`src/rtl/mc_control_unit_pkg.sv`:
```
// ---------------------------------------------------------------------------
// mc_ctrl_pkg
// Shared types and constants for the multicycle MIPS-subset control unit:
// the 13-state FSM encoding, the instruction opcodes the FSM understands,
// and the encodings of the ALUOp, ALUSrcB and PCSource datapath selects.
// ---------------------------------------------------------------------------
package mc_ctrl_pkg;

  // Four-bit binary state encoding; 4'd13..4'd15 are unused and recover to FETCH.
  typedef enum logic [3:0] {
    S_FETCH     = 4'd0,
    S_DECODE    = 4'd1,
    S_R_EXEC    = 4'd2,
    S_R_WB      = 4'd3,
    S_I_EXEC    = 4'd4,
    S_I_WB      = 4'd5,
    S_MEM_ADDR  = 4'd6,
    S_MEM_READ  = 4'd7,
    S_MEM_WB    = 4'd8,
    S_MEM_WRITE = 4'd9,
    S_BRANCH    = 4'd10,
    S_JUMP      = 4'd11,
    S_TRAP      = 4'd12
  } state_t;

  // Opcodes as they appear in IR[31:26]; zero-extended to the opcode width in use.
  localparam logic [5:0] OP_RTYPE = 6'b000000;
  localparam logic [5:0] OP_ADDI  = 6'b001000;
  localparam logic [5:0] OP_LW    = 6'b100011;
  localparam logic [5:0] OP_SW    = 6'b101011;
  localparam logic [5:0] OP_BEQ   = 6'b000100;
  localparam logic [5:0] OP_BNE   = 6'b000101;
  localparam logic [5:0] OP_J     = 6'b000010;

  localparam logic [1:0] ALUOP_ADD   = 2'b00;
  localparam logic [1:0] ALUOP_SUB   = 2'b01;
  localparam logic [1:0] ALUOP_FUNCT = 2'b10;

  localparam logic [1:0] ALUB_REG    = 2'b00;
  localparam logic [1:0] ALUB_FOUR   = 2'b01;
  localparam logic [1:0] ALUB_IMM    = 2'b10;
  localparam logic [1:0] ALUB_IMM_SH = 2'b11;

  localparam logic [1:0] PCSRC_ALU    = 2'b00;
  localparam logic [1:0] PCSRC_ALUOUT = 2'b01;
  localparam logic [1:0] PCSRC_JUMP   = 2'b10;

endpackage

```
`src/rtl/mc_control_unit_if.sv`:
```
// ---------------------------------------------------------------------------
// mc_control_unit_if
// Bundle between the control unit and the datapath/memory.
//   opCode, mem_ready          : datapath -> control (IR opcode, memory done)
//   mem_req .. PCSource        : control -> datapath (selects and enables)
//   instr_done, illegal        : control status
// modport master: the control unit.  modport slave: the datapath side.
// ---------------------------------------------------------------------------
interface mc_control_unit_if #(
  parameter int OP_W = 6
);
  logic [OP_W-1:0] opCode;
  logic            mem_ready;
  logic            mem_req;
  logic            PCWrite;
  logic            PCWriteCond;
  logic            BranchNe;
  logic            IorD;
  logic            MemWrite;
  logic            MemtoReg;
  logic            IRWrite;
  logic            RegWrite;
  logic            RegDst;
  logic            ALUSrcA;
  logic [1:0]      ALUSrcB;
  logic [1:0]      ALUOp;
  logic [1:0]      PCSource;
  logic            instr_done;
  logic            illegal;

  modport master (
    input  opCode, mem_ready,
    output mem_req, PCWrite, PCWriteCond, BranchNe, IorD, MemWrite, MemtoReg,
           IRWrite, RegWrite, RegDst, ALUSrcA, ALUSrcB, ALUOp, PCSource,
           instr_done, illegal
  );

  modport slave (
    output opCode, mem_ready,
    input  mem_req, PCWrite, PCWriteCond, BranchNe, IorD, MemWrite, MemtoReg,
           IRWrite, RegWrite, RegDst, ALUSrcA, ALUSrcB, ALUOp, PCSource,
           instr_done, illegal
  );
endinterface

```
`src/rtl/mc_control_unit.sv`:
```
// ---------------------------------------------------------------------------
// mc_control_unit
// Multicycle MIPS-subset control FSM (R-type, ADDI, LW, SW, BEQ, BNE, J) for
// a shared-ALU, single-memory datapath, with a memory wait-state handshake
// and a sticky illegal-opcode trap.
// Ports:
//   clk    : clock
//   reset  : synchronous active-high reset; also forces every output to 0
//   bus    : mc_control_unit_if.master (opCode/mem_ready in, all selects,
//            enables and status out)
// Parameters:
//   OP_W            : opcode width (must match the interface)
//   TRAP_ON_ILLEGAL : 1 = unknown opcode traps, 0 = treated as a NOP
// ---------------------------------------------------------------------------
module mc_control_unit
  import mc_ctrl_pkg::*;
#(
  parameter int OP_W            = 6,
  parameter bit TRAP_ON_ILLEGAL = 1'b1
) (
  input  logic              clk,
  input  logic              reset,
  mc_control_unit_if.master bus
);

  localparam logic [OP_W-1:0] OPC_R    = OP_W'(OP_RTYPE);
  localparam logic [OP_W-1:0] OPC_ADDI = OP_W'(OP_ADDI);
  localparam logic [OP_W-1:0] OPC_LW   = OP_W'(OP_LW);
  localparam logic [OP_W-1:0] OPC_SW   = OP_W'(OP_SW);
  localparam logic [OP_W-1:0] OPC_BEQ  = OP_W'(OP_BEQ);
  localparam logic [OP_W-1:0] OPC_BNE  = OP_W'(OP_BNE);
  localparam logic [OP_W-1:0] OPC_J    = OP_W'(OP_J);

  state_t r_state;
  state_t w_nextState;

  logic w_isR, w_isAddi, w_isLw, w_isSw, w_isBeq, w_isBne, w_isJ;

  // Opcode decode, shared by the next-state and output logic.
  always_comb begin
    w_isR    = (bus.opCode == OPC_R);
    w_isAddi = (bus.opCode == OPC_ADDI);
    w_isLw   = (bus.opCode == OPC_LW);
    w_isSw   = (bus.opCode == OPC_SW);
    w_isBeq  = (bus.opCode == OPC_BEQ);
    w_isBne  = (bus.opCode == OPC_BNE);
    w_isJ    = (bus.opCode == OPC_J);
  end

  // Next-state logic. mem_ready only matters in the three memory states;
  // TRAP is absorbing and any unused encoding recovers to FETCH.
  always_comb begin
    w_nextState = r_state;
    case (r_state)
      S_FETCH:     if (bus.mem_ready) w_nextState = S_DECODE;
      S_DECODE: begin
        if (w_isR)                     w_nextState = S_R_EXEC;
        else if (w_isAddi)             w_nextState = S_I_EXEC;
        else if (w_isLw || w_isSw)     w_nextState = S_MEM_ADDR;
        else if (w_isBeq || w_isBne)   w_nextState = S_BRANCH;
        else if (w_isJ)                w_nextState = S_JUMP;
        else if (TRAP_ON_ILLEGAL)      w_nextState = S_TRAP;
        else                           w_nextState = S_FETCH;
      end
      S_R_EXEC:    w_nextState = S_R_WB;
      S_R_WB:      w_nextState = S_FETCH;
      S_I_EXEC:    w_nextState = S_I_WB;
      S_I_WB:      w_nextState = S_FETCH;
      S_MEM_ADDR:  w_nextState = w_isLw ? S_MEM_READ : S_MEM_WRITE;
      S_MEM_READ:  if (bus.mem_ready) w_nextState = S_MEM_WB;
      S_MEM_WB:    w_nextState = S_FETCH;
      S_MEM_WRITE: if (bus.mem_ready) w_nextState = S_FETCH;
      S_BRANCH:    w_nextState = S_FETCH;
      S_JUMP:      w_nextState = S_FETCH;
      S_TRAP:      w_nextState = S_TRAP;
      default:     w_nextState = S_FETCH;
    endcase
  end

  // State register; reset abandons whatever instruction is in flight.
  always_ff @(posedge clk) begin
    if (reset) r_state <= S_FETCH;
    else       r_state <= w_nextState;
  end

  // Output decode. Everything is Moore from r_state except the FETCH
  // IR/PC load and the SW completion pulse, which follow mem_ready. The
  // whole block is masked by reset so no enable fires on a reset cycle.
  always_comb begin
    bus.mem_req     = 1'b0;
    bus.PCWrite     = 1'b0;
    bus.PCWriteCond = 1'b0;
    bus.BranchNe    = 1'b0;
    bus.IorD        = 1'b0;
    bus.MemWrite    = 1'b0;
    bus.MemtoReg    = 1'b0;
    bus.IRWrite     = 1'b0;
    bus.RegWrite    = 1'b0;
    bus.RegDst      = 1'b0;
    bus.ALUSrcA     = 1'b0;
    bus.ALUSrcB     = ALUB_REG;
    bus.ALUOp       = ALUOP_ADD;
    bus.PCSource    = PCSRC_ALU;
    bus.instr_done  = 1'b0;
    bus.illegal     = 1'b0;
    if (!reset) begin
      case (r_state)
        S_FETCH: begin
          bus.mem_req = 1'b1;
          bus.ALUSrcB = ALUB_FOUR;
          bus.IRWrite = bus.mem_ready;
          bus.PCWrite = bus.mem_ready;
        end
        S_DECODE: begin
          bus.ALUSrcB = ALUB_IMM_SH;
          if (!TRAP_ON_ILLEGAL)
            bus.instr_done = !(w_isR || w_isAddi || w_isLw || w_isSw ||
                               w_isBeq || w_isBne || w_isJ);
        end
        S_R_EXEC: begin
          bus.ALUSrcA = 1'b1;
          bus.ALUOp   = ALUOP_FUNCT;
        end
        S_R_WB: begin
          bus.RegDst     = 1'b1;
          bus.RegWrite   = 1'b1;
          bus.instr_done = 1'b1;
        end
        S_I_EXEC, S_MEM_ADDR: begin
          bus.ALUSrcA = 1'b1;
          bus.ALUSrcB = ALUB_IMM;
        end
        S_I_WB: begin
          bus.RegWrite   = 1'b1;
          bus.instr_done = 1'b1;
        end
        S_MEM_READ: begin
          bus.mem_req = 1'b1;
          bus.IorD    = 1'b1;
        end
        S_MEM_WB: begin
          bus.MemtoReg   = 1'b1;
          bus.RegWrite   = 1'b1;
          bus.instr_done = 1'b1;
        end
        S_MEM_WRITE: begin
          bus.mem_req    = 1'b1;
          bus.IorD       = 1'b1;
          bus.MemWrite   = 1'b1;
          bus.instr_done = bus.mem_ready;
        end
        S_BRANCH: begin
          bus.ALUSrcA     = 1'b1;
          bus.ALUOp       = ALUOP_SUB;
          bus.PCSource    = PCSRC_ALUOUT;
          bus.PCWriteCond = 1'b1;
          bus.BranchNe    = w_isBne;
          bus.instr_done  = 1'b1;
        end
        S_JUMP: begin
          bus.PCSource   = PCSRC_JUMP;
          bus.PCWrite    = 1'b1;
          bus.instr_done = 1'b1;
        end
        S_TRAP:  bus.illegal = 1'b1;
        default: ;
      endcase
    end
  end

endmodule

```
`src/flat_wrapper.sv`:
```
// flat-port wrapper written by rule: the top's interface ports become plain ports
module mc_control_unit_flat import mc_ctrl_pkg::*;
#(
  parameter int OP_W            = 6,
  parameter bit TRAP_ON_ILLEGAL = 1'b1
)
  (clk, reset, bus_opCode, bus_mem_ready, bus_mem_req, bus_PCWrite, bus_PCWriteCond, bus_BranchNe, bus_IorD, bus_MemWrite, bus_MemtoReg, bus_IRWrite, bus_RegWrite, bus_RegDst, bus_ALUSrcA, bus_ALUSrcB, bus_ALUOp, bus_PCSource, bus_instr_done, bus_illegal);
  mc_control_unit_if #(.OP_W(OP_W)) bus_i ();
  input  logic clk;
  input  logic reset;
  input wire logic [$bits(bus_i.opCode)-1:0] bus_opCode;
  input wire logic [$bits(bus_i.mem_ready)-1:0] bus_mem_ready;
  output wire logic [$bits(bus_i.mem_req)-1:0] bus_mem_req;
  output wire logic [$bits(bus_i.PCWrite)-1:0] bus_PCWrite;
  output wire logic [$bits(bus_i.PCWriteCond)-1:0] bus_PCWriteCond;
  output wire logic [$bits(bus_i.BranchNe)-1:0] bus_BranchNe;
  output wire logic [$bits(bus_i.IorD)-1:0] bus_IorD;
  output wire logic [$bits(bus_i.MemWrite)-1:0] bus_MemWrite;
  output wire logic [$bits(bus_i.MemtoReg)-1:0] bus_MemtoReg;
  output wire logic [$bits(bus_i.IRWrite)-1:0] bus_IRWrite;
  output wire logic [$bits(bus_i.RegWrite)-1:0] bus_RegWrite;
  output wire logic [$bits(bus_i.RegDst)-1:0] bus_RegDst;
  output wire logic [$bits(bus_i.ALUSrcA)-1:0] bus_ALUSrcA;
  output wire logic [$bits(bus_i.ALUSrcB)-1:0] bus_ALUSrcB;
  output wire logic [$bits(bus_i.ALUOp)-1:0] bus_ALUOp;
  output wire logic [$bits(bus_i.PCSource)-1:0] bus_PCSource;
  output wire logic [$bits(bus_i.instr_done)-1:0] bus_instr_done;
  output wire logic [$bits(bus_i.illegal)-1:0] bus_illegal;
  assign bus_i.opCode = bus_opCode;
  assign bus_i.mem_ready = bus_mem_ready;
  assign bus_mem_req = bus_i.mem_req;
  assign bus_PCWrite = bus_i.PCWrite;
  assign bus_PCWriteCond = bus_i.PCWriteCond;
  assign bus_BranchNe = bus_i.BranchNe;
  assign bus_IorD = bus_i.IorD;
  assign bus_MemWrite = bus_i.MemWrite;
  assign bus_MemtoReg = bus_i.MemtoReg;
  assign bus_IRWrite = bus_i.IRWrite;
  assign bus_RegWrite = bus_i.RegWrite;
  assign bus_RegDst = bus_i.RegDst;
  assign bus_ALUSrcA = bus_i.ALUSrcA;
  assign bus_ALUSrcB = bus_i.ALUSrcB;
  assign bus_ALUOp = bus_i.ALUOp;
  assign bus_PCSource = bus_i.PCSource;
  assign bus_instr_done = bus_i.instr_done;
  assign bus_illegal = bus_i.illegal;
  mc_control_unit #(.OP_W(OP_W), .TRAP_ON_ILLEGAL(TRAP_ON_ILLEGAL)) u_core (.clk(clk), .reset(reset), .bus(bus_i));
endmodule
```
`config.mk`:
```
export PLATFORM = ihp-sg13g2
export DESIGN_NAME = mc_control_unit_flat
export DESIGN_NICKNAME = d
export VERILOG_FILES = /design/src/rtl/mc_control_unit_pkg.sv /design/src/rtl/mc_control_unit_if.sv /design/src/rtl/mc_control_unit.sv /design/src/flat_wrapper.sv
export SDC_FILE = /design/constraint.sdc
export NUM_CORES = 1
export LEC_CHECK = 0
export BUFFER_PORTS_ARGS = -buffer_cell sg13g2_buf_2
export CORE_AREA = 18 18 81 84
export DETAILED_ROUTE_END_ITERATION = 12
export DIE_AREA = 0 0 99 102
export PLACE_DENSITY = 0.51
export SLEW_MARGIN = 15
export SYNTH_ARGS = -nofsm -noshare
export SYNTH_HDL_FRONTEND = slang
export SYNTH_SLANG_ARGS = --single-unit
```
`constraint.sdc`:
```
create_clock -name clk -period 2 [get_ports clk]
set_input_delay 0.2 -clock clk [delete_from_list [all_inputs] [get_ports clk]]
set_output_delay 0.2 -clock clk [all_outputs]
set_load 0.02 [all_outputs]
```
`ihp-sg13g2_excerpts/config.mk`:
```
# Excerpt of ihp-sg13g2/config.mk
# The design's config.mk overrides what is set with ?=.
export DONT_USE_CELLS += \
sg13g2_lgcp_1 \
sg13g2_sighold \
sg13g2_slgcp_1 \
sg13g2_dfrbp_2
export IO_PLACER_V ?= Metal2
export IO_PLACER_H ?= Metal3
export CORE_MARGIN ?= 17.5
export PLACE_DENSITY ?= 0.65
export MIN_ROUTING_LAYER    ?= Metal2
export MAX_ROUTING_LAYER    ?= Metal5
```
`ihp-sg13g2_excerpts/tech.lef`:
```
# Excerpt of ihp-sg13g2/lef/sg13g2_tech.lef
LAYER Metal1
  TYPE ROUTING ;
  DIRECTION HORIZONTAL ;
  PITCH 0.42 ;
  WIDTH 0.16 ;
END Metal1
LAYER Metal2
  TYPE ROUTING ;
  DIRECTION VERTICAL ;
  PITCH 0.48 ;
  WIDTH 0.20 ;
END Metal2
LAYER Metal3
  TYPE ROUTING ;
  DIRECTION HORIZONTAL ;
  PITCH 0.42 ;
  WIDTH 0.20 ;
END Metal3
LAYER Metal4
  TYPE ROUTING ;
  DIRECTION VERTICAL ;
  PITCH 0.48 ;
  WIDTH 0.20 ;
END Metal4
LAYER Metal5
  TYPE ROUTING ;
  DIRECTION HORIZONTAL ;
  PITCH 0.42 ;
  WIDTH 0.20 ;
END Metal5
# Excerpt of ihp-sg13g2/lef/sg13g2_stdcell.lef
SITE CoreSite
  CLASS CORE ;
  SIZE 0.48 BY 3.78 ;
END CoreSite
```
`ihp-sg13g2_excerpts/setRC.tcl`:
```
# Excerpt of ihp-sg13g2/setRC.tcl
# kohm/um and pF/um, for estimates until the routed wires are extracted.
set_layer_rc -layer Metal2 -resistance 2.53519E-03 -capacitance 1.69121E-04
set_layer_rc -layer Metal3 -resistance 1.54329E-03 -capacitance 1.82832E-04
set_layer_rc -layer Metal4 -resistance 6.31424E-04 -capacitance 1.66454E-04
set_layer_rc -layer Metal5 -resistance 6.84051E-04 -capacitance 8.57431E-05
set_wire_rc -signal -resistance 2.07259E-03 -capacitance 1.73072E-04
set_wire_rc -clock -resistance 2.48603E-03 -capacitance 1.44812E-04
```
`ihp-sg13g2_excerpts/cells.lib`:
```
/* An excerpt, not the whole library; the values are those that the flow read. Cells: for some kinds
   of gate, the type with the most instances after synthesis. It also covers part of the worst setup
   path after layout. Some of that path's arcs have their delay table, with only the index points
   near the path's slews and loads. Other cells, attributes and tables are omitted. */
/* ihp-sg13g2/lib/sg13g2_stdcell_typ_1p20V_25C.lib */
library (sg13g2_stdcell_typ_1p20V_25C) {
  delay_model : table_lookup;
  capacitive_load_unit (1,pf);
  leakage_power_unit : "1pW";
  time_unit : "1ns";
  voltage_unit : "1V";
  nom_temperature : 25;
  nom_voltage : 1.2;
  operating_conditions (sg13g2_stdcell_typ_1p20V_25C) {
    process : 1;
    temperature : 25;
    voltage : 1.2;
  }
  lu_table_template (TIMING_DELAY_7x7ds1) {
    variable_1 : input_net_transition;
    variable_2 : total_output_net_capacitance;
  }
  cell (sg13g2_a21oi_1) {
    area : 9.072;
    cell_leakage_power : 114.477;
    pin (Y) {
      direction : "output";
      function : "!((A1*A2)+B1)";
    }
    pin (A1) {
      direction : "input";
      capacitance : 0.00301392;
    }
    pin (A2) {
      direction : "input";
      capacitance : 0.00304949;
    }
    pin (B1) {
      direction : "input";
      capacitance : 0.00287829;
    }
  }
  cell (sg13g2_buf_1) {
    area : 7.2576;
    cell_leakage_power : 110.317;
    pin (X) {
      direction : "output";
      function : "A";
      timing () {
        related_pin : "A";
        timing_sense : positive_unate;
        timing_type : combinational;
        cell_rise (TIMING_DELAY_7x7ds1) {
          index_1 ("0.0186, 0.0966, 0.174, 0.3294");
          index_2 ("0.001, 0.0234, 0.039, 0.0648");
          values ( \
            "0.0497009, 0.115315, 0.158891, 0.230819", \
            "0.0829743, 0.149228, 0.192875, 0.26469", \
            "0.103788, 0.170779, 0.214343, 0.286279", \
            "0.132908, 0.202704, 0.246186, 0.317797" \
          );
        }
      }
    }
    pin (A) {
      direction : "input";
      capacitance : 0.00226339;
    }
  }
  cell (sg13g2_buf_2) {
    area : 9.072;
    pin (X) {
      direction : "output";
      function : "A";
      timing () {
        related_pin : "A";
        timing_sense : positive_unate;
        timing_type : combinational;
        cell_rise (TIMING_DELAY_7x7ds1) {
          index_1 ("0.0186, 0.0966, 0.174, 0.3294");
          index_2 ("0.001, 0.0468");
          values ( \
            "0.0560683, 0.126202", \
            "0.0935084, 0.164723", \
            "0.117733, 0.190429", \
            "0.152792, 0.229717" \
          );
        }
      }
    }
    pin (A) {
      direction : "input";
      capacitance : 0.00261926;
    }
  }
  cell (sg13g2_dfrbpq_1) {
    area : 48.9888;
    pin (Q) {
      direction : "output";
      function : "IQ";
      timing () {
        related_pin : "CLK";
        timing_sense : non_unate;
        timing_type : rising_edge;
        cell_rise (TIMING_DELAY_7x7ds1) {
          index_1 ("0.0186, 0.0966, 0.174");
          index_2 ("0.001, 0.0234, 0.039");
          values ( \
            "0.156312, 0.221556, 0.264872", \
            "0.193883, 0.259702, 0.303134", \
            "0.219552, 0.28525, 0.328671" \
          );
        }
      }
    }
    pin (CLK) {
      direction : "input";
      capacitance : 0.00276968;
    }
    pin (D) {
      direction : "input";
      capacitance : 0.00141962;
    }
    pin (RESET_B) {
      direction : "input";
      capacitance : 0.00508666;
    }
    ff (IQ,IQN) {
      clear : "RESET_B'";
      clocked_on : "CLK";
      next_state : "D";
    }
  }
  cell (sg13g2_nand2_1) {
    area : 7.2576;
    cell_leakage_power : 81.2456;
    pin (Y) {
      direction : "output";
      function : "!(A*B)";
    }
    pin (A) {
      direction : "input";
      capacitance : 0.00288593;
    }
    pin (B) {
      direction : "input";
      capacitance : 0.00297812;
    }
  }
  cell (sg13g2_nand2b_1) {
    area : 9.072;
    pin (Y) {
      direction : "output";
      function : "!(!A_N*B)";
      timing () {
        related_pin : "B";
        timing_sense : negative_unate;
        timing_type : combinational;
        cell_fall (TIMING_DELAY_7x7ds1) {
          index_1 ("0.0186, 0.0966");
          index_2 ("0.001, 0.0234");
          values ( \
            "0.0378554, 0.132506", \
            "0.0611691, 0.167966" \
          );
        }
      }
    }
    pin (A_N) {
      direction : "input";
      capacitance : 0.00224218;
    }
    pin (B) {
      direction : "input";
      capacitance : 0.00302537;
    }
  }
  cell (sg13g2_nor2_1) {
    area : 7.2576;
    cell_leakage_power : 82.9235;
    pin (Y) {
      direction : "output";
      function : "!(A+B)";
    }
    pin (A) {
      direction : "input";
      capacitance : 0.00304068;
    }
    pin (B) {
      direction : "input";
      capacitance : 0.00291906;
    }
  }
  cell (sg13g2_nor2b_2) {
    area : 12.7008;
    pin (Y) {
      direction : "output";
      function : "!(A+!B_N)";
      timing () {
        related_pin : "B_N";
        timing_sense : positive_unate;
        timing_type : combinational;
        cell_rise (TIMING_DELAY_7x7ds1) {
          index_1 ("0.0966, 0.174");
          index_2 ("0.001, 0.0468, 0.078");
          values ( \
            "0.116584, 0.252127, 0.34221", \
            "0.14183, 0.278166, 0.368214" \
          );
        }
      }
    }
    pin (A) {
      direction : "input";
      capacitance : 0.00567165;
    }
    pin (B_N) {
      direction : "input";
      capacitance : 0.00268047;
    }
  }
  cell (sg13g2_nor4_1) {
    area : 10.8864;
    pin (Y) {
      direction : "output";
      function : "!(A+B+C+D)";
      timing () {
        related_pin : "B";
        timing_sense : negative_unate;
        timing_type : combinational;
        cell_rise (TIMING_DELAY_7x7ds1) {
          index_1 ("0.0966, 0.174");
          index_2 ("0.001, 0.0234, 0.039");
          values ( \
            "0.136035, 0.404107, 0.587948", \
            "0.152795, 0.425111, 0.609337" \
          );
        }
      }
    }
    pin (A) {
      direction : "input";
      capacitance : 0.00298675;
    }
    pin (B) {
      direction : "input";
      capacitance : 0.003003;
    }
    pin (C) {
      direction : "input";
      capacitance : 0.00297233;
    }
    pin (D) {
      direction : "input";
      capacitance : 0.00283259;
    }
  }
  cell (sg13g2_o21ai_1) {
    area : 9.072;
    cell_leakage_power : 126.64;
    pin (Y) {
      direction : "output";
      function : "!((A1+A2)*B1)";
    }
    pin (A1) {
      direction : "input";
      capacitance : 0.00337155;
    }
    pin (A2) {
      direction : "input";
      capacitance : 0.0033406;
    }
    pin (B1) {
      direction : "input";
      capacitance : 0.00320963;
    }
  }
}
```
Use of the excerpt's cells after synthesis
Cells by type
  nor2_1: count 18, total area 130.6 um^2
  nand2_1: count 10, total area 72.6 um^2
  a21oi_1: count 9, total area 81.6 um^2
  o21ai_1: count 7, total area 63.5 um^2
  nor4_1: count 6, total area 65.3 um^2
  buf_1: count 5, total area 36.3 um^2
  dfrbpq_1: count 4, total area 196.0 um^2
  nand2b_1: count 3, total area 27.2 um^2
  nor2b_2: count 1, total area 12.7 um^2
  buf_2: count 1, total area 9.1 um^2
  types not in the excerpt (19): count 39, total area 415.4 um^2
  total: count 103, total area 1110.3 um^2

Worst setup path after layout, arc by arc
Loads are pin plus wire capacitance. Wire resistance can move a delay away from a plain table lookup.
Start of the path
  path kind: flip-flop to output port
  clock arrival at the launching flip-flop: 0.1333 ns
Arc by arc
  dfrbpq_1: timing arc CLK to Q, edge in and out rise to rise, wire delay to the input 0.0000 ns, slew at the input 0.0300 ns, fanout 7, load 0.0296 pF, arc delay 0.2442 ns
  buf_1: timing arc A to X, edge in and out rise to rise, wire delay to the input 0.0006 ns, slew at the input 0.1259 ns, fanout 6, load 0.0247 pF, arc delay 0.1610 ns
  nor2b_2: timing arc B_N to Y, edge in and out rise to rise, wire delay to the input 0.0002 ns, slew at the input 0.1074 ns, fanout 3, load 0.0122 pF, arc delay 0.1533 ns
  nand2b_1: timing arc B to Y, edge in and out rise to fall, wire delay to the input 0.0001 ns, slew at the input 0.0810 ns, fanout 5, load 0.0224 pF, arc delay 0.1560 ns
  nor4_1: timing arc B to Y, edge in and out fall to rise, wire delay to the input 0.0003 ns, slew at the input 0.1428 ns, fanout 1, load 0.0035 pF, arc delay 0.1760 ns
  buf_2: timing arc A to X, edge in and out rise to rise, wire delay to the input 0.0000 ns, slew at the input 0.1258 ns, fanout 1, load 0.0226 pF, arc delay 0.1363 ns
At the end point
  data arrival time: 1.1616 ns
  data required time: 1.8000 ns
  slack: 0.6384 ns

==> reports/qor.csv <==
stage;metric;value;unit
synth;count leader, synth;nor2_1;
timing;setup TNS;0;ns
floorplanning;Die Area;10100;µm²
floorplanning;Initial Utilization;27.7;%
floorplanning;DIE WIDTH;99;µm
cells_and_area;max reg flops;4;
synth;top cell type's share of synthesized area;17.6;%
drt;via count;751;
synth;dominant synthesized flop cell;dfrbpq_1;
setup_path;WS Path Type;reg -> out;
cells_and_area;fin nets;145;
timing;Slew HR;91.0;%
synth;sequential area share after synthesis;17.6;%
floorplanning;core footprint;4010;µm²
setup_path;r2r setup slk;0.74;ns
setup_path;Crit. End Element;output port;
clocking;clock-pin slew on the worst setup and hold paths;0.03;ns
setup_path;Critical R2R Launch;u_core.r_state[3];
setup_path;Reg2Reg Depth;7;
timing;Fmax;734;MHz
timing;Tcrit/Tclk final;68.1;%
global_route;Total GRT Usage;4.30;%
drt;DR vias/cell;5.60;
cells_and_area;Biggest register;u_core.r_state;
clocking;deepest clock path buffer count;2;
pwr;switching power;0.277;mW
setup_path;crit path max fanout;7;
pwr;Sw Ratio;46.0;%
place;GPL Wtd Cong;0.497;
global_route;vias in the first global route;773;
drt;WL final;2910;µm
synth;YS warnings;1;
global_route;first-pass GRT wire length;4950;µm
timing;Final Max Tran Viols;0;
floorplanning;tapcell count;0;
run_status;outcome;complete, no violations;
pwr;Lkg Pwr;165;nW
cells_and_area;Fillers;302;
drt;Post-route DRC;0;
clocking;post-cts sizing count;0;
global_route;grt ovf;0;
setup_path;CP delay by family, top;simple AND/OR/NAND/NOR gates;
clocking;H-tree depth;1;
pwr;Int Power;0.326;mW
setup_path;Required @ worst endpoint;1.80;ns
place;Port Buffer Count;27;
cells_and_area;top flop regs;u_core.r_state x4;
floorplanning;Row Count;17;
synth;post-synth top area cell;dfrbpq_1;
pwr;Logic pwr share;62.3;%
cells_and_area;area delta synth->final;22.9;%
synth;most frequent cells after synthesis;nor2_1, nand2_1, a21oi_1;
clocking;clock latency on the worst-skew pair;0.13;ns
timing;RSZ-0062 raised after global routing;no;
floorplanning;Ports;28;
job;number of max-cap violations;0;
clocking;TritonCTS Sinks;4;
clocking;CTS Hold Bufs;0;
drt;drt pass-1 iters;4;
clocking;cts bufs inserted;3;
pwr;Clk pwr share;8.1;%
timing;final setup violation count;0;
cells_and_area;ANT cells;0;
worst_hold_path;hold path endpoint;u_core.r_state[2];
setup_path;Critical-path top delay cell;dfrbpq_1;
setup_path;Worst EP arrival;1.16;ns
setup_path;startpoint types;register;
synth;Post-Synthesis Cell Area;1110;µm²
timing;final hold vios;0;
timing;max-fanout violation count;0;
drt;drt first-iter violations;75;
pwr;Peak VDD IR;0.00193;V
synth;Post-Synthesis Cells;103;
clocking;setup bufs post-CTS;0;
pwr;sequential power share;29.6;%
setup_path;CP peak stage delay;0.24;ns
clocking;root buffer cell;buf_2;
timing;final critical-path required period;1.36;ns
setup_path;Crit. Startpoint;u_core.r_state[3];
drt;Final ANT Viol Nets;0;
drt;Wirelength per Cell;21.7;µm
timing;Hold WS;0.314;ns
timing;Clock Skew;0.000941;ns
timing;Tightest Pin Transition;0.227;ns
setup_path;Reg2Reg Capture Point;u_core.r_state[0];
setup_path;crit-path cells;buf_1 > nor2b_2 > nand2b_1 > nor4_1 > buf_2;
synth;Area contributors post-synth;dfrbpq_1, nor2_1, a21oi_1;
floorplanning;Die H;102;µm
synth;#FFs+latches synth;4;
clocking;TritonCTS clock tree;done;
worst_hold_path;Hold Path Cell Cnt;3;
place;DPL Wire Length;2530;µm
cells_and_area;share of layout cells above drive strength 1;23.9;%
worst_hold_path;worst min-delay path startpoint;reset;
pwr;P per Cell Area;442;nW/µm²
worst_hold_path;worst hold path type;in -> reg;
cells_and_area;Seq. cell area;196;µm²
setup_path;worst path buffer plus inverter count;2;
global_route;maximum number of pins on one net before global-route repair;9;
synth;Netlist cell types;29;
synth;synthesized area per cell;10.8;µm²
cells_and_area;area of the multi-input gates;802;µm²
global_route;initial antenna violation count;0;
power groups by stage:
stage	clock (mW)	combinational [mW]	sequential (mW)
final	0.0486	0.376	0.179
after detailed placement	0	0.377	0.180
after global placement	0	0.376	0.179
after floorplan	0	0.300	0.161
after global routing	0.0558	0.427	0.184
after CTS	0.0511	0.378	0.179
per-layer routing:
metal   GRT usage [%]  wire length, µm
Metal2           12.0             1720
Metal3           5.83             1180
Metal4              0               10
Metal5              0                0
layout by cell type, fill, tap and decap left out:
master and n:
a21o_1 3, a21oi_1 9, a221oi_1 2, a22oi_1 2
and2_1 1, and3_1 1, buf_1 6, buf_2 30
dfrbpq_1 4, inv_1 4, mux2_1 1, nand2_1 10
nand2b_1 3, nand3_1 4, nand3b_1 1, nor2_1 18
nor2_2 1, nor2b_1 7, nor2b_2 1, nor3_1 3
nor4_1 6, o21ai_1 7, or2_1 3, or3_1 1
or4_1 1, tiehi 4, xor2_1 1
worst register-to-register path, stage delays in order, from the launching register on:
cell and delay (ns):
dfrbpq_1 0.24, buf_1 0.16, buf_1 0.17, nor4_1 0.08
a221oi_1 0.17, nor2_2 0.10, or4_1 0.17, o21ai_1 0.04
layout make-up:
class / count / share of cell area [%]
Multi-Input combinational cell: 86 / 58.8
Timing Repair Buffer: 33 / 21.1
Sequential cell: 4 / 14.4
Tie cell: 4 / 2.13
Clock buffer: 3 / 1.99
Inverter: 4 / 1.60
worst max path at each step:
stage          cells after the start  slack, ns           endpoint
6_report                           5       0.64       bus_BranchNe
5_1_grt                            7       0.51     bus_instr_done
4_1_cts                            5       0.63       bus_BranchNe
3_5_place_dp                       7       0.78  u_core.r_state[0]
3_3_place_gp                       5       0.80       bus_BranchNe
2_1_floorplan                      5       0.95       bus_ALUOp[0]
kinds of logic after synthesis:
| logic type | count (synthesis) | synth area share, % |
|---|---|---|
| AND/OR/NAND/NOR | 61 | 48.2 |
| AO/OA/AOI/OAI | 23 | 21.1 |
| buffers and inverters | 12 | 9.48 |
| flip-flops | 4 | 17.6 |
| XOR/XNOR | 1 | 1.31 |
| multiplexers | 1 | 1.63 |
| other | 1 | 0.654 |
through the flow:
stage	setup WS (ns)	instance area (µm²)	util, %	std cells	total power [mW]
finish	0.638	1360	34.0	134	0.603
global route	0.510	1360	34.0	134	0.667
CTS	0.631	1360	34.0	134	0.608
detailed placement	0.780	1340	33.3	131	0.557
global placement	0.803	1340	33.3	131	0.556
floorplan	0.948	1130	-	106	0.461
(Power assumes the default switching activity.)
